<file path="config.mk">
export PLATFORM = ihp-sg13g2
export DESIGN_NAME = vga_timing_gen_flat
export DESIGN_NICKNAME = d
export VERILOG_FILES = /design/src/rtl/vga_timing_gen_if.sv /design/src/rtl/vga_timing_gen.sv /design/src/flat_wrapper.sv
export SDC_FILE = /design/constraint.sdc
export NUM_CORES = 1
export LEC_CHECK = 0
export BUFFER_PORTS_ARGS = -buffer_cell sg13g2_buf_2
export CORE_MARGIN = 17
export CORE_UTILIZATION = 52
export CTS_BUF_LIST = sg13g2_buf_2
export DETAILED_ROUTE_END_ITERATION = 12
export HOLD_SLACK_MARGIN = 0.15
export PLACE_DENSITY = 0.8
export SYNTH_ARGS = -nofsm -noshare
export SYNTH_HDL_FRONTEND = slang
export SYNTH_SLANG_ARGS = --single-unit
</file>
<file path="constraint.sdc">
create_clock -name clk -period 1.6 [get_ports clk]
set_input_delay 0.32 -clock clk [delete_from_list [all_inputs] [get_ports clk]]
set_output_delay 0.32 -clock clk [all_outputs]
set_load 0.01 [all_outputs]
</file>
<file path="src/rtl/vga_timing_gen_if.sv">
// vga_timing_gen_if: raster timing bundle
// from the timing generator to pixel logic
interface vga_timing_gen_if #(
  parameter int CNT_W = 16
);
  logic             hsync;
  logic             vsync;
  logic             video;
  logic [CNT_W-1:0] x_loc;
  logic [CNT_W-1:0] y_loc;
  logic             pix_tick;
  logic             line_start;
  logic             frame_start;

  modport master (
    output hsync, vsync, video,
    output x_loc, y_loc,
    output pix_tick, line_start, frame_start
  );

  modport slave (
    input hsync, vsync, video,
    input x_loc, y_loc,
    input pix_tick, line_start, frame_start
  );
endinterface

</file>
<file path="src/rtl/vga_timing_gen.sv">
// vga_timing_gen: parametrised VGA raster
// counters, sync/blank decode and strobes
module vga_timing_gen #(
  parameter int H_DISPLAY = 640,
  parameter int H_FRONT   = 16,
  parameter int H_SYNC    = 96,
  parameter int H_BACK    = 48,
  parameter int V_DISPLAY = 480,
  parameter int V_FRONT   = 10,
  parameter int V_SYNC    = 2,
  parameter int V_BACK    = 33,
  parameter bit HSYNC_POL = 1'b0,
  parameter bit VSYNC_POL = 1'b0,
  parameter int PIX_DIV   = 4,
  parameter int CNT_W     = 16
) (
  input  logic clk,
  input  logic reset,
  input  logic enable,
  vga_timing_gen_if.master vga
);

  localparam int H_TOTAL =
    H_DISPLAY + H_FRONT + H_SYNC + H_BACK;
  localparam int V_TOTAL =
    V_DISPLAY + V_FRONT + V_SYNC + V_BACK;
  localparam int DIV_W =
    (PIX_DIV > 1) ? $clog2(PIX_DIV) : 1;

  localparam logic [DIV_W-1:0] DIV_MAX =
    DIV_W'(PIX_DIV - 1);
  localparam logic [CNT_W-1:0] H_MAX =
    CNT_W'(H_TOTAL - 1);
  localparam logic [CNT_W-1:0] V_MAX =
    CNT_W'(V_TOTAL - 1);
  localparam logic [CNT_W-1:0] H_VIS =
    CNT_W'(H_DISPLAY);
  localparam logic [CNT_W-1:0] V_VIS =
    CNT_W'(V_DISPLAY);
  localparam logic [CNT_W-1:0] HS_BEG =
    CNT_W'(H_DISPLAY + H_FRONT);
  localparam logic [CNT_W-1:0] HS_END =
    CNT_W'(H_DISPLAY + H_FRONT + H_SYNC);
  localparam logic [CNT_W-1:0] VS_BEG =
    CNT_W'(V_DISPLAY + V_FRONT);
  localparam logic [CNT_W-1:0] VS_END =
    CNT_W'(V_DISPLAY + V_FRONT + V_SYNC);

  logic [DIV_W-1:0] div_cnt;
  logic [DIV_W-1:0] div_nxt;
  logic [CNT_W-1:0] hcount;
  logic [CNT_W-1:0] vcount;
  logic [CNT_W-1:0] h_nxt;
  logic [CNT_W-1:0] v_nxt;
  logic             tick;
  logic             h_act;
  logic             v_act;
  logic             vis_nxt;
  logic             hsync_q;
  logic             vsync_q;
  logic             video_q;

  // Reset gates the strobes so they stay low
  // even when the prescaler matches.
  assign tick = enable && !reset &&
                (div_cnt == DIV_MAX);

  // Next-state prescaler and raster counters.
  always_comb begin
    div_nxt = div_cnt;
    h_nxt   = hcount;
    v_nxt   = vcount;
    if (enable) begin
      if (div_cnt == DIV_MAX)
        div_nxt = '0;
      else
        div_nxt = div_cnt + 1'b1;
    end
    if (tick) begin
      if (hcount == H_MAX) begin
        h_nxt = '0;
        if (vcount == V_MAX)
          v_nxt = '0;
        else
          v_nxt = vcount + 1'b1;
      end else begin
        h_nxt = hcount + 1'b1;
      end
    end
  end

  // Decode from next-state counters so the
  // registered flags line up with x/y.
  always_comb begin
    h_act   = (h_nxt >= HS_BEG) &&
              (h_nxt <  HS_END);
    v_act   = (v_nxt >= VS_BEG) &&
              (v_nxt <  VS_END);
    vis_nxt = (h_nxt < H_VIS) &&
              (v_nxt < V_VIS);
  end

  // Counter and prescaler state.
  always_ff @(posedge clk) begin
    if (reset) begin
      div_cnt <= '0;
      hcount  <= '0;
      vcount  <= '0;
    end else begin
      div_cnt <= div_nxt;
      hcount  <= h_nxt;
      vcount  <= v_nxt;
    end
  end

  // Registered sync/blank; a held position
  // re-decodes to the same values.
  always_ff @(posedge clk) begin
    if (reset) begin
      hsync_q <= ~HSYNC_POL;
      vsync_q <= ~VSYNC_POL;
      video_q <= 1'b0;
    end else begin
      hsync_q <= h_act ? HSYNC_POL
                       : ~HSYNC_POL;
      vsync_q <= v_act ? VSYNC_POL
                       : ~VSYNC_POL;
      video_q <= vis_nxt;
    end
  end

  assign vga.hsync       = hsync_q;
  assign vga.vsync       = vsync_q;
  assign vga.video       = video_q;
  assign vga.x_loc       = hcount;
  assign vga.y_loc       = vcount;
  assign vga.pix_tick    = tick;
  assign vga.line_start  = tick &&
                           (hcount == '0);
  assign vga.frame_start = tick &&
                           (hcount == '0) &&
                           (vcount == '0);

endmodule
</file>
<file path="src/flat_wrapper.sv">
// flat-port wrapper written by rule: the top's interface ports become plain ports
module vga_timing_gen_flat 
#(
  parameter int H_DISPLAY = 640,
  parameter int H_FRONT   = 16,
  parameter int H_SYNC    = 96,
  parameter int H_BACK    = 48,
  parameter int V_DISPLAY = 480,
  parameter int V_FRONT   = 10,
  parameter int V_SYNC    = 2,
  parameter int V_BACK    = 33,
  parameter bit HSYNC_POL = 1'b0,
  parameter bit VSYNC_POL = 1'b0,
  parameter int PIX_DIV   = 4,
  parameter int CNT_W     = 16
)
  (clk, reset, enable, vga_hsync, vga_vsync, vga_video, vga_x_loc, vga_y_loc, vga_pix_tick, vga_line_start, vga_frame_start);
  vga_timing_gen_if #(.CNT_W(CNT_W)) vga_i ();
  input  logic clk;
  input  logic reset;
  input  logic enable;
  output wire logic [$bits(vga_i.hsync)-1:0] vga_hsync;
  output wire logic [$bits(vga_i.vsync)-1:0] vga_vsync;
  output wire logic [$bits(vga_i.video)-1:0] vga_video;
  output wire logic [$bits(vga_i.x_loc)-1:0] vga_x_loc;
  output wire logic [$bits(vga_i.y_loc)-1:0] vga_y_loc;
  output wire logic [$bits(vga_i.pix_tick)-1:0] vga_pix_tick;
  output wire logic [$bits(vga_i.line_start)-1:0] vga_line_start;
  output wire logic [$bits(vga_i.frame_start)-1:0] vga_frame_start;
  assign vga_hsync = vga_i.hsync;
  assign vga_vsync = vga_i.vsync;
  assign vga_video = vga_i.video;
  assign vga_x_loc = vga_i.x_loc;
  assign vga_y_loc = vga_i.y_loc;
  assign vga_pix_tick = vga_i.pix_tick;
  assign vga_line_start = vga_i.line_start;
  assign vga_frame_start = vga_i.frame_start;
  vga_timing_gen #(.H_DISPLAY(H_DISPLAY), .H_FRONT(H_FRONT), .H_SYNC(H_SYNC), .H_BACK(H_BACK), .V_DISPLAY(V_DISPLAY), .V_FRONT(V_FRONT), .V_SYNC(V_SYNC), .V_BACK(V_BACK), .HSYNC_POL(HSYNC_POL), .VSYNC_POL(VSYNC_POL), .PIX_DIV(PIX_DIV), .CNT_W(CNT_W)) u_core (.clk(clk), .reset(reset), .enable(enable), .vga(vga_i));
endmodule
</file>
Word-level counts from Yosys, hierarchy flattened
Index checks and enable logic that the tools add are counted.
{"block": "word_totals", "output_inout_bits": 38, "wordCells": 36, "in_bits": 3, "regBits": 37}
{"block": "op_classes", "n_eq_ne": 3, "n_reduce_logical": 10, "addsub": 3, "order_cmp": 6, "muxes": 8}
{"op": "2-to-1 mux 16 bit", "n": 5}
{"op": "adder 16 x 1 -> 16 bit, second input constant", "n": 2}
{"op": "equality test 16 x 10 -> 1 bit, second input constant", "n": 2}
{"op": "zero test 16 bit", "n": 2}
{"op": "< comparator 16 x 10 -> 1 bit, second input constant", "n": 2}
{"op": "< comparator 16 x 9 -> 1 bit, second input constant", "n": 2}
{"op": "greater-or-equal comparator 16 x 10 -> 1 bit, second input constant", "n": 1}
{"op": "greater-or-equal comparator 16 x 9 -> 1 bit, second input constant", "n": 1}
{"op": "logical AND 1 bit", "n": 7}
{"op": "adder 2 x 1 -> 2 bit, second input constant", "n": 1}
{"op": "equality test 2 bit, second input constant", "n": 1}
{"op": "2-to-1 mux 1 bit", "n": 2}
{"op": "2-to-1 mux 2 bit", "n": 1}
{"op": "zero test 1 bit", "n": 1}

Depth between registers and ports, before layout
{"block": "depth", "ltp_word": 7, "mapped_depth": 8, "mapped_depth_nobuf": 6}

Least setup slack after synthesis
No wires, ideal clock.
{"block": "synth_path", "path_type": "input to register", "startpoint": "input enable", "endpoint": "register u_core.video_q, in the netlist u_core.vga.video", "path_buffers": 1, "arrival_ns": 1.512, "stages": 7, "setup_time_ns": 0.120, "required_ns": 1.480, "path_slack_ns": -0.032, "path_cell_list": "nand3_1 > nor4_2 > and4_1 > buf_2 > mux2_1 > nor4_1 > and4_1"}
{"block": "synth_between", "elab_chain_cells": 5, "word_cells_on_any_way": 7, "cone_classes": "2 x order compare; 2 x mux; 3 x reduce/logical"}
{"element": "from (decl)", "line_no": "flat_wrapper.sv:21", "text": "input logic enable;"}
{"element": "logical AND 1 bit * (2 in a row)", "line_no": "vga_timing_gen.sv:65", "text": "assign tick = enable && !reset &&"}
{"element": "2-to-1 mux 16 bit", "line_no": "vga_timing_gen.sv:79", "text": "if (tick) begin"}
{"element": "< comparator 16 x 10 -> 1 bit / < comparator 16 x 9 -> 1 bit (equally long branches)", "line_no": "vga_timing_gen.sv:99, vga_timing_gen.sv:100"}
{"element": "logical AND 1 bit *", "line_no": "vga_timing_gen.sv:99", "text": "vis_nxt = (h_nxt < H_VIS) &&"}
{"element": "to (signal assigned)", "line_no": "vga_timing_gen.sv:128", "text": "video_q <= vis_nxt;"}
{"element": "to (decl)", "line_no": "vga_timing_gen.sv:61", "text": "logic video_q;"}
Every way passes the cells marked *; elsewhere a longest branch is shown, timed or not.
A chain may end at the register's enable or synchronous reset.

Worst setup path in the final report
{"block": "layout_path", "startpoint": "register u_core.hcount[1], in the netlist u_core.vga.x_loc[1]", "endpoint": "register u_core.video_q, in the netlist u_core.vga.video"}
{"block": "layout_between", "elab_chain_cells": 5, "word_cells_on_any_way": 9, "cone_classes": "1 x add/sub; 2 x order compare; 1 x eq/ne; 4 x mux; 1 x reduce/logical"}
{"element": "from (decl)", "line_no": "vga_timing_gen.sv:51", "text": "logic [CNT_W-1:0] hcount;"}
{"element": "from (signal assigned)", "line_no": "vga_timing_gen.sv:111", "text": "hcount <= h_nxt;"}
{"element": "adder 16 x 1 -> 16 bit / equality test 16 x 10 -> 1 bit (equally long branches)", "line_no": "vga_timing_gen.sv:87, vga_timing_gen.sv:80"}
{"element": "2-to-1 mux 16 bit", "line_no": "vga_timing_gen.sv:80", "text": "if (hcount == H_MAX) begin"}
{"element": "2-to-1 mux 16 bit", "line_no": "vga_timing_gen.sv:79"}
{"element": "< comparator 16 x 10 -> 1 bit / < comparator 16 x 9 -> 1 bit (equally long branches)", "line_no": "vga_timing_gen.sv:99, vga_timing_gen.sv:100"}
{"element": "logical AND 1 bit *", "line_no": "vga_timing_gen.sv:99"}
Marks and branches as above.

==> metrics.md <==
| Metric | Value |
|---|---|
| CP Class | `reg -> reg` |
| Pwr dens | `333.1 mW/mm^2` |
| Clk sinks | `37` |
| Ranking of synthesized cells by area | `dfrbpq_1 49%, xor2_1 6.7%, nor2_1 5.9%, xnor2_1 5.5%, nand3_1 3.4%` |
| Synth Flop Type | `dfrbpq_1` |
| Setup WS pre-CTS | `-33.78 ps` |
| Worst-Margin Slew | `246.8 ps` |
| Internal cell power | `1.373 mW` |
| GPL Wtd Cong | `0.4573` |
| Register area share after synthesis | `48.90%` |
| GR Util All Layers | `7.157%` |
| Tap cells | `0` |
| Status | `completed` |
| Ports | `41` |
| Sw Ratio | `14.48%` |
| Fraction of layout cells with a size suffix above 1 | `22.99%` |
| Clock latency on the worst-skew pair | `250 ps` |
| Crit path required time | `1730 ps` |
| Critical path startpoint | `u_core.vga.x_loc[1]` |
| RSZ-0062 raised after global routing | `true` |
| Wire per inst | `20.74 um` |
| Wirelength, routed | `7218 um` |
| Most frequent cells in the layout | `53 x buf_2, 41 x buf_1, 37 x tiehi, 29 x nor2_1, 25 x dfrbpq_1` |
| Worst-path clk slew | `60 ps` |
| Worst hold path class | `reg -> reg` |
| Overflow after GRT | `0` |
| Max cap viols | `0` |
| DR vias/cell | `5.414` |
| Post-detail-place hpwl | `5577 um` |
| Detailed-route DRC error count | `0` |
| Port buffer count | `40` |
| Starting Density | `55.59%` |
| Hold slack | `343.3 ps` |
| Largest net degree at the start of global routing | `9` |
| Netlist cell types | `31` |
| Design area | `0.004819 sq mm` |
| Inserted Clock Buffers | `9` |
| Worst setup SP type | `flip-flop` |
| Iter 0 DRT Violations | `117` |
| Cell Area, Synth | `0.003707 sq mm` |
| Post-synth top area share | `48.90%` |
| Rel. slew slack | `90.16%` |
| Clock tree from TritonCTS | `done` |
| Site row count | `21` |
| Logic pwr share | `2.5%` |
| Min Tclk post-route | `1535 ps` |
| Worst r2r src | `u_core.vga.x_loc[1]` |
| CTS H-Tree Depth | `3` |
| Fin crit share | `95.93%` |
| Worst Path Arrival | `1660 ps` |
| Hold Path Origin | `u_core.vga.x_loc[15]` |
| Worst-path fanout max | `3` |
| Area Growth Syn to Fin | `30.00%` |
| First-pass GRT wire length | `11020 um` |
| Syn. warnings | `1` |
| Diode count | `0` |
| Initial antenna violation count | `0` |
| Nets | `350` |
| Via count of the first global-routing pass | `1786` |
| Hold_buf cts | `0` |
| Hold Fails Final Rpt | `0` |
| Setup Viol. Count Final | `0` |
| Routed via count | `1884` |
| CP Capture Type | `flip-flop` |
| Gate Count Post-Synth | `221` |
| Leakage | `138.1 nW` |
| Layout Skew | `8.968 ps` |
| Filler cells | `321` |
| FF/Latch Area | `0.001834 sq mm` |
| Setup TNS | `0 ps` |
| Pre-Repair DR Iteration Count | `4` |
| Placed cell areas | `0.004523 sq mm` |
| CTS Buffer Depth | `2` |
| Pins over their fanout limit | `0` |
| Die area | `0.01403 sq mm` |
| Sequential cell fraction of total power | `77.6%` |
| FF+latch count, synth | `37` |
| Setup WS post-layout | `65.04 ps` |
| Final Slew Violations | `0` |
| DRT antenna net count | `0` |
| Combined area of the multi-input logic cells | `0.001831 sq mm` |
| Clock share of power | `19.9%` |
| Peak supply drop | `3149 uV` |
| Synthesized area per cell | `16.77 sq um` |
| Core area | `0.006668 sq mm` |
| Area leader, netlist | `dfrbpq_1` |
| Most common cell after layout, fill and taps aside | `buf_2` |
| Die height | `118.4 um` |
| F_max | `0.6515 GHz` |
| NetSw | `0.2324 mW` |
| CTS root buf | `buf_2` |
| Die X-Extent | `118.4 um` |
-- timing repair --
action | in CTS | in global routing
endpoints found under the setup margin | 2 | 8
resized for setup | 2 | 23
pin swaps | 1 | 11
setup buffers | 1 | 9
-- cells by family (layout without fill, tap and decap cells) --
group / Yosys count / count (layout) / share of synthesized area, %
and+or+nand+nor: 121 / 121 / 31.03
DFF: 37 / 37 / 48.90
xor gates and xnor gates: 31 / 31 / 12.14
buffers and inverters: 16 / 107 / 3.573
AOI/OAI and AO/OA: 14 / 14 / 3.671
other: 1 / 37 / 0.1958
muxes: 1 / 1 / 0.4895
-- worst max-delay path: stages (launching register included) --
cell	delay (ps)
dfrbpq_2	210
nand4_1	180
or4_1	270
nor4_2	200
nand4_1	170
o21ai_1	190
and4_1	190
-- final timing paths --
path                     endpoint  slack (ps)  cells past startpoint
max              u_core.vga.video          70                      6
min          u_core.vga.x_loc[15]         340                      2
max reg2reg      u_core.vga.video          70                      6
min reg2reg  u_core.vga.x_loc[15]         340                      2
-- layout make-up --
class | count | share of cell area (%)
clock buffers | 9 | 1.694
clock inverters | 3 | 0.3389
inverters | 7 | 0.7907
multi-input cells | 167 | 37.99
flip-flops and latches | 37 | 38.06
tie cells | 37 | 5.572
repair buffers | 88 | 15.55
-- synthesized netlist by cell type, drive strengths merged (4+ instances only) --
master / instances
xor2: 17
nand2b: 4
nand2: 14
nor3: 8
or4: 4
nor2: 31
xnor2: 14
and2: 12
a21oi: 8
nand4: 11
dfrbpq: 37
o21ai: 4
buf: 9
nand3: 14
nor4: 12
and3: 4
and4: 4
inv: 7
-- power by group through the flow --
| stage | clock network (mW) | registers (mW) | logic, mW |
|---|---|---|---|
| 3_3_place_gp | 0 | 1.27 | 0.0349 |
| 5_1_grt | 0.362 | 1.24 | 0.0463 |
| 4_1_cts | 0.326 | 1.24 | 0.0352 |
| 6_report | 0.319 | 1.25 | 0.0408 |
| 2_1_floorplan | 0 | 1.27 | 0.0237 |
| 3_5_place_dp | 0 | 1.27 | 0.0349 |
-- routing by layer --
metal	GRT usage [%]	wire length (um)	vias up
Metal1	-	-	1008
Metal2	19.44	4014	808
Metal3	10.32	2876	66
Metal4	0	310	2
Metal5	0	16	-
-- registers in the layout, indices dropped and copies added, names as in the netlist --
register and cells:
u_core.vga.x_loc 16, u_core.vga.y_loc 16, u_core.div_cnt 2, u_core.vga.video 1, u_core.vga.vsync 1, u_core.vga.hsync 1
-- through the flow --
| stage | instances | power, mW | util, % |
|---|---|---|---|
| detailed placement | 326 | 1.300 | 67.84 |
| global route | 348 | 1.651 | 72.27 |
| floorplan | 257 | 1.289 | - |
| CTS | 339 | 1.605 | 69.63 |
| global placement | 326 | 1.300 | 67.84 |
| finish | 348 | 1.605 | 72.27 |
Note: power is estimated with default switching activity, not from simulation.
